## src/rtl/serial_add_ctrl_if.sv

```systemverilog
// Request/response bundle for the serial slice adder: operation in, result out,
// each side with its own valid/ready handshake.
interface serial_add_ctrl_if #(
  parameter int NIBBLES = 4
) ();
  localparam int W = 4 * NIBBLES;

  logic         in_valid;
  logic         in_ready;
  logic [W-1:0] a;
  logic [W-1:0] b;
  logic         sub;
  logic         out_valid;
  logic         out_ready;
  logic [W-1:0] sum;
  logic         cout;
  logic         ovf;

  modport master (
    output in_valid, a, b, sub, out_ready,
    input  in_ready, out_valid, sum, cout, ovf
  );

  modport slave (
    input  in_valid, a, b, sub, out_ready,
    output in_ready, out_valid, sum, cout, ovf
  );
endinterface

```

## src/rtl/serial_add_ctrl.sv

```systemverilog
// Serial add/subtract: one 4-bit adder is time-shared over NIBBLES slices,
// LSB first, with the carry held in a register between slices.
module adder4bit (
  input  logic [3:0] a,
  input  logic [3:0] b,
  input  logic       cin,
  output logic [3:0] s,
  output logic       cout
);
  assign {cout, s} = {1'b0, a} + {1'b0, b} + {4'b0, cin};
endmodule

module serial_add_ctrl #(
  parameter int NIBBLES = 4
) (
  input logic            clk,
  input logic            rst,
  serial_add_ctrl_if.slave bus
);
  localparam int W  = 4 * NIBBLES;
  localparam int IW = $clog2(NIBBLES);

  localparam logic [1:0] IDLE = 2'd0;
  localparam logic [1:0] RUN  = 2'd1;
  localparam logic [1:0] DONE = 2'd2;

  logic [1:0]    state;
  logic [W-1:0]  a_r;
  logic [W-1:0]  bx_r;   // B already conditioned for subtract (~B)
  logic [IW-1:0] idx;
  logic          carry;
  logic [W-1:0]  sum_r;
  logic          cout_r;
  logic          ovf_r;

  logic [3:0] a_s, b_s, s_s;
  logic       c_s;

  assign a_s = a_r[4*idx +: 4];
  assign b_s = bx_r[4*idx +: 4];

  adder4bit u_add (
    .a    (a_s),
    .b    (b_s),
    .cin  (carry),
    .s    (s_s),
    .cout (c_s)
  );

  always_ff @(posedge clk) begin
    if (rst) begin
      state  <= IDLE;
      a_r    <= '0;
      bx_r   <= '0;
      idx    <= '0;
      carry  <= 1'b0;
      sum_r  <= '0;
      cout_r <= 1'b0;
      ovf_r  <= 1'b0;
    end else begin
      case (state)
        IDLE: if (bus.in_valid) begin
          a_r   <= bus.a;
          bx_r  <= bus.sub ? ~bus.b : bus.b;
          carry <= bus.sub;
          idx   <= '0;
          state <= RUN;
        end
        RUN: begin
          sum_r[4*idx +: 4] <= s_s;
          carry <= c_s;
          idx   <= idx + 1'b1;
          if (idx == IW'(NIBBLES - 1)) begin
            // Last slice: s_s[3] is the result sign bit.
            cout_r <= c_s;
            ovf_r  <= (a_r[W-1] == bx_r[W-1]) && (s_s[3] != a_r[W-1]);
            idx    <= '0;
            state  <= DONE;
          end
        end
        DONE: if (bus.out_ready) state <= IDLE;
        default: state <= IDLE;
      endcase
    end
  end

  assign bus.in_ready  = (state == IDLE);
  assign bus.out_valid = (state == DONE);
  assign bus.sum       = sum_r;
  assign bus.cout      = cout_r;
  assign bus.ovf       = ovf_r;
endmodule

```

## src/flat_wrapper.sv

```systemverilog
// flat-port wrapper written by rule: the top's interface ports become plain ports
module serial_add_ctrl_flat 
#(
  parameter int NIBBLES = 4
)
  (clk, rst, bus_in_valid, bus_a, bus_b, bus_sub, bus_out_ready, bus_in_ready, bus_out_valid, bus_sum, bus_cout, bus_ovf);
  serial_add_ctrl_if #(.NIBBLES(NIBBLES)) bus_i ();
  input logic clk;
  input logic rst;
  input wire logic [$bits(bus_i.in_valid)-1:0] bus_in_valid;
  input wire logic [$bits(bus_i.a)-1:0] bus_a;
  input wire logic [$bits(bus_i.b)-1:0] bus_b;
  input wire logic [$bits(bus_i.sub)-1:0] bus_sub;
  input wire logic [$bits(bus_i.out_ready)-1:0] bus_out_ready;
  output wire logic [$bits(bus_i.in_ready)-1:0] bus_in_ready;
  output wire logic [$bits(bus_i.out_valid)-1:0] bus_out_valid;
  output wire logic [$bits(bus_i.sum)-1:0] bus_sum;
  output wire logic [$bits(bus_i.cout)-1:0] bus_cout;
  output wire logic [$bits(bus_i.ovf)-1:0] bus_ovf;
  assign bus_i.in_valid = bus_in_valid;
  assign bus_i.a = bus_a;
  assign bus_i.b = bus_b;
  assign bus_i.sub = bus_sub;
  assign bus_i.out_ready = bus_out_ready;
  assign bus_in_ready = bus_i.in_ready;
  assign bus_out_valid = bus_i.out_valid;
  assign bus_sum = bus_i.sum;
  assign bus_cout = bus_i.cout;
  assign bus_ovf = bus_i.ovf;
  serial_add_ctrl #(.NIBBLES(NIBBLES)) u_core (.clk(clk), .rst(rst), .bus(bus_i));
endmodule
```

## config.mk

```make
export PLATFORM = ihp-sg13g2
export DESIGN_NAME = serial_add_ctrl_flat
export DESIGN_NICKNAME = d
export VERILOG_FILES = /design/src/rtl/serial_add_ctrl_if.sv /design/src/rtl/serial_add_ctrl.sv /design/src/flat_wrapper.sv
export SDC_FILE = /design/constraint.sdc
export NUM_CORES = 1
export LEC_CHECK = 0
export ABC_CLOCK_PERIOD_IN_PS = 1800
export BUFFER_PORTS_ARGS = -buffer_cell sg13g2_buf_4
export CORE_AREA = 18 18 128 131
export CTS_BUF_LIST = sg13g2_buf_16
export DETAILED_ROUTE_END_ITERATION = 12
export DIE_AREA = 0 0 146 149
export GPL_TIMING_DRIVEN = 0
export PLACE_DENSITY = 0.66
export SYNTH_ARGS = -nofsm -noshare
export SYNTH_HDL_FRONTEND = slang
export SYNTH_HIERARCHICAL = 1
export SYNTH_SLANG_ARGS = --single-unit
export TNS_END_PERCENT = 50
```

## constraint.sdc

```tcl
create_clock -name clk -period 1.8 [get_ports clk]
set_input_delay 0.09 -clock clk [delete_from_list [all_inputs] [get_ports clk]]
set_output_delay 0.09 -clock clk [all_outputs]
set_load 0.1 [all_outputs]
```

# ---- Yosys cells after proc, flatten, opt, wreduce, memory -nomap -nowiden
# Index checks and enable logic that the tools add are counted.
dict set report classes {
  addsub 4
  n_eq_ne 8
  shifts 4
  muxes 11
  bitwise_logic 1
  n_reduce_logical 7
}
# op n
set ops {}
lappend ops {{$neg 4->34} 1}
lappend ops {{$shift 4x34->16 const A} 1}
lappend ops {{$shiftx 4x34->16} 1}
lappend ops {{$shiftx 16x5->4} 2}
lappend ops {{$bwmux 16} 1}
lappend ops {{$mux 16} 1}
lappend ops {{$not 16->16} 1}
lappend ops {{$mux 2} 5}
lappend ops {{$pmux 2 s3} 1}
lappend ops {{$reduce_and 2->1} 3}
lappend ops {{$add 4x4->5} 1}
lappend ops {{$add 5x1->5} 1}
lappend ops {{$eq 2x2->1 const B} 2}
lappend ops {{$ne 2x2->1 const B} 2}
lappend ops {{$pmux 2 s2} 1}
lappend ops {{$reduce_and 3->1} 1}
lappend ops {{$add 2x1->2 const B} 1}
lappend ops {{$eq 2x1->1 const B} 1}
lappend ops {{$logic_not 2->1} 1}
lappend ops {{$ne 2x1->1 const B} 1}
lappend ops {{$pmux 1 s2} 1}
lappend ops {{$reduce_bool 2->1} 1}
lappend ops {{$eq 1x1->1} 1}
lappend ops {{$logic_and 1x1->1} 1}
lappend ops {{other kinds (2)} 2}
dict set report totals {
  reg_bits 55
  in_bits 37
  elab_cells 43
}

# ---- Longest topological paths before layout
# Gate-level depths: netlist (run 1).
dict set report depth {
  ltp_word 5
  mapped_depth 9
}

# ---- Modules after synthesis
# The synthesis (run 1) kept the hierarchy.
# module instances cells_per_inst area_per_inst_um2
set modules_own_cells {}
lappend modules_own_cells {serial_add_ctrl 1 275 5005.9}
lappend modules_own_cells {adder4bit 1 21 243.1}

# ---- Worst setup path before layout (run 1)
# No wires, ideal clock.
dict set report synth_path {
  path_type {flip-flop to flip-flop}
  start {register u_core.idx[1]}
  end {register u_core.ovf_r, in the netlist u_core/bus.ovf}
  t_arrival_ps 1411
  path_slack_ps 250
  stages_incl_launch_ff 9
  synth_period_minus_slack_ps 1550
  path_cell_list {dfrbpq_1 buf_1 mux4_1 nor2_2 nor3_2 o21ai_1 xnor2_1 a21oi_1 a221oi_1}
}
dict set report synth_via {
  elab_chain_cells 5
  word_cells_on_any_way 8
  classes_between {add/sub (2); eq/ne (2); shift (2); reduce/logical (2)}
}
# element line_no
set synth_rtl {}
lappend synth_rtl {{start: declaration} serial_add_ctrl.sv:30} ;# logic [IW-1:0] idx;
lappend synth_rtl {{start signal: assignment} serial_add_ctrl.sv:72} ;# idx <= idx + 1'b1;
lappend synth_rtl {{$shiftx 16x5->4} serial_add_ctrl.sv:39} ;# assign a_s = a_r[4*idx +: 4];
lappend synth_rtl {{net u_core.a_s[0]} serial_add_ctrl.sv:36} ;# logic [3:0] a_s, b_s, s_s;
lappend synth_rtl {{$add 4x4->5} serial_add_ctrl.sv:10} ;# assign {cout, s} = {1'b0, a} + {1'b0, b} + {4'b0, cin};
lappend synth_rtl {{$add 5x1->5} serial_add_ctrl.sv:10}
lappend synth_rtl {{net u_core.s_s[3]} serial_add_ctrl.sv:36}
lappend synth_rtl {{$ne 1x1->1} serial_add_ctrl.sv:76} ;# ovf_r <= (a_r[W-1] == bx_r[W-1]) && (s_s[3] != a_r[W-1]);
lappend synth_rtl {{$logic_and 1x1->1} serial_add_ctrl.sv:76}
lappend synth_rtl {{end signal: assignment} serial_add_ctrl.sv:76}
lappend synth_rtl {{end: declaration} serial_add_ctrl.sv:34} ;# logic ovf_r;
# The timed path passes the listed nets, and every way through them passes these cells.
# A chain may end at the register's enable or synchronous reset.

# ---- Final worst setup path (run 1)
# Same ends and word-level chain as after synthesis.

==> out/results.txt, run 1 <==
Final Hold Viols = 0
Slew @ Worst Pin = 0.328 ns
Critical Path Source Type = flip-flop
Drt via density = 5.31
Commonest non-fill, non-tap cell in the layout = buf_4
Static Leakage = 356 nW
Port Buffer Count = 54
TAP cells = 0
Max-fanout violation count = 0
Final ANT Viol Nets = 0
Crit path time final = 1.64 ns
Post-Layout Cell Count = 435
Metal4 wire length = 190 um
Max cap viols = 0
WP data required = 1.82 ns
Metal2 Routed Length = 5390 um
DP HPWL = 7950 um
Drt wl/cell = 23.0 um
DRT Pass-1 Iters = 4
CP Class = reg2reg
Netlist cell types = 30
Synthesized area per cell = 17.7 um^2
TritonCTS clock tree = done
Slew HR = 86.9%
Wire length of the first global-routing pass = 15600 um
Syn Inst Count = 296
Final max-slew violation count = 0
#FFs+latches synth = 55
Final wirelength = 10000 um
Seq/Total Area, Yosys = 51.3%
Num CTS Buffers = 9
Post-CTS Hold Fix Bufs = 0
Sequential cell area = 0.00270 mm^2
Setup-failing EPs final = 0
Mapped cell area = 0.00525 mm^2
Initial antenna violation count = 0
Slowest CP cell = mux4_1
Initial core utilization = 43.8%
Simple-Gate Fraction of Synth Area = 21.3%
Clock Path Buffers = 2
# fillers = 646
Footprint of the multi-input gates = 0.00227 mm^2
RSZ-0062 raised after global routing = no
Clock latency on the worst-skew pair = 0.16 ns
I/O pins = 57
Die width = 146 um
Clock Pin Slew Worst Setup and Hold Paths = 0.02 ns
H-tree depth = 3
Layout cell share with drive strength beyond 1 = 19.5%
Critical Path Max Stage Delay = 0.31 ns
Top_reg_cell synth = dfrbpq_1
Cell breakdown of the critical path = buf_4, mux4_1, nor2_2, nor3_2, o21ai_1, xnor2_1, buf_2, nand3b_1, a221oi_1
Most frequent cells in the layout = buf_4, tiehi, dfrbpq_1, nand2_1, nor2_1
Rows = 29
Status = finished clean
Routed via count = 2309
Top sig layer = Metal4
Worst vdd ir = 8.46 mV
F_max = 611 MHz
Layout area overhead = 34.1%
Core area = 0.0120 mm^2
Die Ht = 149 um
Placed insts = 421
Hold WC Path Type = in2reg
Vias in the first global route = 2416
Yosys warning count = 5
Worst-path fanout max = 8
Detailed-route DRC error count = 0
Root Buffer = buf_16
Mux cell area share after synthesis = 8.57%
GRT Total Usage = 6.53%
DR iter-0 viols = 113
Die footprint = 0.0218 mm^2
Combinational family with the most area after synthesis = simple AND/OR/NAND/NOR gates
XOR/XNOR share of the synthesized area = 6.64%
TritonCTS Sinks = 55
Critical Path AT = 1.66 ns
Compound-Gate Fraction of Synth Area = 6.77%
Placer Congestion = 0.488
Worst clock skew = 0.00218 ns
Capturing element type of the critical path = flip-flop
Pwr dens = 456 mW/mm^2
Tcrit/Tclk final = 91.0%
Largest net degree at the start of global routing = 9
WL Metal3 = 4430 um
Overflow after GRT = 0
WHS = 0.0974 ns
Final Net Count = 473
Diode count = 0
## path summary, 6_finish.rpt
path	from	end	slack (ns)	cells past startpoint
min	bus_a[10]	u_core/a_r[10]	0.1	3
max	u_core/idx[1]	u_core/bus.ovf	0.16	9
max reg2reg	u_core/idx[1]	u_core/bus.ovf	0.16	9
min reg2reg	u_core/a_r[4]	u_core/a_r[4]	0.29	2
## what timing repair did
| item | CTS | global route |
|---|---|---|
| setup endpoints to repair | 12 | 8 |
| gates resized for setup | 4 | 3 |
| pin swaps | 1 | 2 |
| setup buffers | 4 | 2 |
## cells by family after synthesis
group | after synthesis
AOI/OAI and AO/OA | 37
other | 1
buffers and inverters | 25
muxes | 16
and+or+nand+nor | 138
DFF | 55
xor gates and xnor gates | 24
## Yosys cell counts (all sizes together), types with 6 or more instances
cell    instances  area share [%]
nand2b          6             1.0
xnor2           6             1.7
nand2          48             6.6
dfrbpq         55              51
mux4            8             5.8
nor2           47             6.7
buf            20             4.8
nor2b           8             1.4
xor2           18             5.0
mux2            8             2.8
nor3           21             3.9
a21oi          31             5.5
## registers in the layout, indices dropped and copies added, names as in the netlist
name / count
u_core/carry: 1
u_core/state: 2
u_core/bus.cout: 1
u_core/a_r: 16
u_core/bus.sum: 16
u_core/idx: 2
u_core/bx_r: 16
u_core/bus.ovf: 1
## layer usage
metal | up-vias | track usage, %
Metal1 | 1264 | -
Metal4 | 0 | 0
Metal2 | 1016 | 17.2
Metal3 | 29 | 9.96
Metal5 | - | 0
## worst max-delay path: cells and delay by family (launching register included)
family	cells	cell delay (ns)
muxes	1	0.31
xor gates and xnor gates	1	0.12
buffers and inverters	2	0.28
and+or+nand+nor	3	0.26
DFF	1	0.25
AOI/OAI and AO/OA	2	0.27
## per-stage QoR
stage	instance area [um^2]	setup TNS, ns	setup WS [ns]	util [%]	power (W)
after CTS	7010	0	0.0257	58.4	0.00323
after floorplan	5640	0	0.250	-	0.00202
final	7040	0	0.162	58.7	0.00321
after detailed placement	6550	-1.75	-0.311	54.6	0.00214
after global routing	7040	0	0.0369	58.7	0.00332
after global placement	6420	-0.339	-0.111	53.6	0.00213
## report_power, final
group	switching, W	total, W	internal [W]
sequential	0.0000249	0.00176	0.00174
combinational	0.000203	0.000385	0.000183
clock	0.000334	0.00106	0.000728
## layout make-up
cell class | count | area share [%]
sequential | 55 | 38.3
multi-input combinational | 215 | 32.2
timing repair buffer | 77 | 14.2
clock buffer | 9 | 5.80
tie | 55 | 5.67
buffer | 18 | 3.32
inverter | 5 | 0.387
clock inverter | 1 | 0.0773
Power figures use the tool's default switching activity.
==> run 2: changes to the inputs <==
HOLD_SLACK_MARGIN = 0.1   (was not set)
==> run 2 against run 1 <==
Net effect: global-route usage up 0.13 points; sequential power about the same; final area up 3.2%; sequential share of layout area down 1.2 points; non-clock buffer count up 14; utilization up 1.9 points; wire length up 2.4%; hold slack better by 0.014 ns; largest cell class unchanged; highest routed layer unchanged.
==> out/results.txt, run 2 (synthesis results as in run 1) <==
Setup TNS = 0 ns
Internal Power = 0.00266 W
H-tree depth = 3
Largest net degree at the start of global routing = 9
Die Ht = 149 um
Slew @ Worst Pin = 0.315 ns
F_max = 609 MHz
Routed via count = 2367
Num CTS Buffers = 9
DRT Pass-1 Iters = 4
Critical Path Source Type = flip-flop
Port Buffer Count = 54
Die footprint = 0.0218 mm^2
Detailed-route DRC error count = 0
Hold WC Path Type = in2reg
Tcrit/Tclk final = 91.2%
TAP cells = 0
Root Buffer = buf_16
Initial antenna violation count = 0
Placed insts = 421
Core area = 0.0120 mm^2
Diode count = 0
Final Hold Viols = 0
WL Metal3 = 4450 um
TritonCTS Sinks = 55
Max cap viols = 0
Logic pwr share = 12.5%
Worst vdd ir = 8.46 mV
Critical Path AT = 1.67 ns
Max-fanout violation count = 0
Clock latency on the worst-skew pair = 0.16 ns
I/O pins = 57
Die width = 146 um
Clock Pin Slew Worst Setup and Hold Paths = 0.02 ns
Sequential power share = 54.5%
Final wirelength = 10200 um
Sw frac = 17.6%
Most frequent cells in the layout = buf_4, tiehi, dfrbpq_1, nand2_1, nor2_1
# fillers = 625
CP Class = reg2reg
R2r setup slk = 0.16 ns
Static Leakage = 348 nW
Total power = 0.00323 W
P_sw = 0.000571 W
TritonCTS clock tree = done
Final Net Count = 487
Worst-path fanout max = 8
Metal2 Routed Length = 5670 um
RSZ-0062 raised after global routing = no
Power share of the clock group = 33.0%
Status = finished clean
Worst clock skew = 0.00255 ns
GRT Total Usage = 6.67%
Post-Layout Cell Count = 449
Final ANT Viol Nets = 0
Setup-failing EPs final = 0
Metal4 wire length = 119 um
Clock Path Buffers = 2
Layout area overhead = 38.5%
Rows = 29
Crit path time final = 1.64 ns
Drt wl/cell = 22.8 um
DR iter-0 viols = 131
Layout cell share with drive strength beyond 1 = 18.9%
Slew HR = 87.4%
Wire length of the first global-routing pass = 16000 um
Overflow after GRT = 0
Commonest non-fill, non-tap cell in the layout = buf_4
Pwr dens = 445 mW/mm^2
Vias in the first global route = 2482
Placer Congestion = 0.488
Final core utilization = 60.6%
Final max-slew violation count = 0
Capturing element type of the critical path = flip-flop
Drt via density = 5.27
DP HPWL = 7950 um
Initial core utilization = 43.8%
WP data required = 1.83 ns
## run 2: worst paths after layout
check,from,end,depth (start not counted)
max,u_core/idx[1],u_core/bus.ovf,9
min,bus_a[15],u_core/a_r[15],3
min reg2reg,u_core/a_r[4],u_core/a_r[4],2
max reg2reg,u_core/idx[1],u_core/bus.ovf,9
## run 2: power groups by stage
stage / clock network [W] / registers (W) / logic [W]
2_1_floorplan: 0 / 0.00180 / 0.000220
3_3_place_gp: 0 / 0.00177 / 0.000357
3_5_place_dp: 0 / 0.00177 / 0.000371
4_1_cts: 0.00109 / 0.00176 / 0.000400
5_1_grt: 0.00113 / 0.00177 / 0.000440
6_report: 0.00107 / 0.00176 / 0.000406
## run 2: routing by layer
| metal | track usage (%) | part of all wire [%] | vias to the layer above |
|---|---|---|---|
| Metal5 | 0 | 0 | - |
| Metal4 | 0 | 1.2 | 0 |
| Metal3 | 9.97 | 43 | 26 |
| Metal1 | - | - | 1290 |
| Metal2 | 17.8 | 55 | 1051 |
## run 2: through the flow
step / hold WS (ns) / worst slack [ns] / instance area, um^2
floorplan: 0.196 / 0.250 / 5640
global placement: 0.262 / -0.111 / 6420
detailed placement: 0.263 / -0.311 / 6550
CTS: 0.100 / 0.0257 / 7240
global route: 0.109 / 0.0362 / 7270
finish: 0.112 / 0.159 / 7270
## run 2: cell type report
type,instances,area [um^2],area share [%]
sequential,55,2700,37.1
multi-input combinational,215,2270,31.2
timing repair buffer,91,1230,16.9
clock buffer,9,408,5.62
tie,55,399,5.49
buffer,18,234,3.22
inverter,5,27.2,0.374
clock inverter,1,5.44,0.0749
## run 2: what timing repair did
item                                    CTS  global route
resized for setup                         4             3
endpoints found under the setup margin   12             8
pin swaps                                 1             2
endpoints found under the hold margin    14             0
setup buffers                             4             2
hold buffers                             14             0
## run 2: worst max-delay path, stage by stage, from the launching register on
cell and delay, ns:
dfrbpq_2 0.24, buf_4 0.17, mux4_1 0.31, nor2_2 0.10, nor3_2 0.05, o21ai_1 0.15, xnor2_1 0.13, buf_2 0.12
nand3b_1 0.11, a221oi_1 0.12
==> run 3: changes to the inputs <==
ABC_CLOCK_PERIOD_IN_PS = 1450   (was 1800)
PLACE_DENSITY = 0.69   (was 0.66)
clock period = 1.45 ns   (was 1.8 ns; I/O delays follow)
==> run 3 against run 2 <==
Net effect: the flow now finishes with violations (setup timing); cell count increased by 2.4%; power rose by 25%; final area up 2.1%; wire length up 0.74%; sequential power is 24% higher; global-route usage is 0.26 points higher; non-clock buffer count grew 11; sequential share of layout area decreased by 0.76 points; sequential cell count stayed put.
==> out/results.txt, run 3 (synthesis results as in run 1) <==
Status = complete, but fails checks
Failing checks = setup timing
Metal4 usage = 0%
Cell breakdown of the critical path = buf_16, mux4_1, a22oi_1, inv_1, o21ai_1, xnor2_1, buf_2, buf_2, nand2_2, a21oi_2
Final Net Count = 498
Pwr dens = 543 mW/mm^2
Slowest CP cell = mux4_1
Root Buffer = buf_16
I/O pins = 57
TritonCTS Sinks = 55
Final Hold Viols = 0
FF-to-FF Start = u_core/idx[0]
Die footprint = 0.0218 mm^2
TritonCTS clock tree = done
GRT Max-Usage Layer = Metal2
Crit path time final = 1.50 ns
Hold WC Path Type = in2reg
Max-fanout violation count = 0
Port Buffer Count = 54
Largest net degree at the start of global routing = 9
Placed insts = 421
Placer Congestion = 0.487
Setup WS post-layout = -0.0495 ns
Drt wl/cell = 22.4 um
DRT Pass-1 Iters = 4
Initial antenna violation count = 0
Worst clock skew = 0.00312 ns
Hold Crit Depth = 2
Most frequent cells in the layout = buf_4, tiehi, dfrbpq_1, nand2_1, nor2_1
Num CTS Buffers = 9
Drt via density = 5.16
RSZ-0062 raised after global routing = yes
DP HPWL = 7950 um
GRT Total Usage = 6.93%
Clock Path Buffers = 2
Max cap viols = 0
Detailed-route DRC error count = 0
Cells on worst reg2reg path = 10
Slew @ Worst Pin = 0.323 ns
Clock latency on the worst-skew pair = 0.16 ns
Final max-slew violation count = 0
Tcrit/Tclk final = 103%
Clock Pin Slew Worst Setup and Hold Paths = 0.02 ns
H-tree depth = 3
Design area = 0.00742 mm^2
WP data required = 1.49 ns
Overflow after GRT = 0
Rows = 29
Worst vdd ir = 5.14 mV
Post-DP Area = 0.00657 mm^2
Wire length of the first global-routing pass = 16500 um
Die width = 146 um
Die Ht = 149 um
Diode count = 0
DR iter-0 viols = 96
Static Leakage = 341 nW
Setup-failing EPs final = 5
Top cell by count, worst path = buf_2
Critical Path Source Type = flip-flop
Post-Layout Cell Count = 460
CP delay by family, top = buffers and inverters
F_max = 667 MHz
Layout cell share with drive strength beyond 1 = 20.9%
WP buf/inv = 4
Reg2reg end = u_core/bus.sum[15]
Capturing element type of the critical path = flip-flop
Slew HR = 87.1%
Worst hold endpoint = u_core/carry
Routed via count = 2375
Initial core utilization = 43.8%
Worst-path fanout max = 6
Final ANT Viol Nets = 0
TAP cells = 0
R2r setup slk = -0.05 ns
Final wirelength = 10300 um
Critical Path Max Stage Delay = 0.29 ns
Critical Path AT = 1.54 ns
Vias in the first global route = 2543
Metal3 Track Usage GR = 10.7%
Metal2 Use GR = 18.1%
CP Class = reg2reg
Setup TNS = -0.195 ns
Layout area overhead = 41.4%
Commonest non-fill, non-tap cell in the layout = buf_4
Core area = 0.0120 mm^2
Hold path start = rst
-- run 3: area by class of cell --
| cell class | instances | area [um^2] |
|---|---|---|
| repair buffers | 102 | 1340 |
| plain buffers | 18 | 234 |
| inverters | 5 | 27.2 |
| flip-flops and latches | 55 | 2700 |
| tie cells | 55 | 399 |
| clock inverters | 1 | 5.44 |
| multi-input cells | 215 | 2310 |
| clock buffers | 9 | 408 |
| fillers | 607 | 4570 |
-- run 3: worst reg2reg max path, delay by kind of cell, from the launching register on --
kind                   cells  stage delay, ns
AND/OR/NAND/NOR            1            0.05
AO/OA/AOI/OAI              3            0.34
XOR/XNOR                   1            0.14
buffers and inverters      4            0.35
multiplexers               1            0.29
flip-flops                 1            0.21
-- run 3: worst max path at each step --
stage                    endpoint  depth (start not counted)  slack, ns           from
4_1_cts            u_core/bus.ovf                         10      -0.11  u_core/idx[0]
2_1_floorplan      u_core/bus.ovf                          8     -0.008  u_core/idx[1]
5_1_grt            u_core/bus.ovf                          9      -0.18  u_core/idx[0]
3_5_place_dp       u_core/bus.ovf                         10      -0.67  u_core/idx[0]
6_report       u_core/bus.sum[15]                         10      -0.05  u_core/idx[0]
3_3_place_gp       u_core/bus.ovf                          8      -0.33  u_core/idx[1]
-- run 3: metrics by stage --
step / setup slack (ns) / total power (W) / hold slack [ns] / utilization, %
after detailed placement: -0.674 / 0.00266 / 0.243 / 54.7
after global placement: -0.329 / 0.00264 / 0.244 / 53.7
after CTS: -0.113 / 0.00405 / 0.110 / 61.7
after floorplan: -0.00784 / 0.00251 / 0.178 / -
final: -0.0495 / 0.00403 / 0.114 / 61.9
after global routing: -0.176 / 0.00416 / 0.122 / 61.9
-- run 3: repair_timing --
item | CTS | global route
pin swaps | 7 | 7
resized for setup | 12 | 5
hold endpoints to repair | 16 | 0
endpoints found under the setup margin | 19 | 10
setup buffers | 11 | 4
hold buffers | 16 | 0
-- run 3: per-layer routing --
metal | routed length, um | vias to the layer above
Metal1 | - | 1314
Metal2 | 5850 | 1047
Metal3 | 4440 | 14
Metal4 | 28 | 0
Metal5 | 0 | -
-- run 3: power by group --
group | switching (W) | internal, W
Combinational | 0.000260 | 0.000260
Clock | 0.000420 | 0.000904
Sequential | 0.0000317 | 0.00216
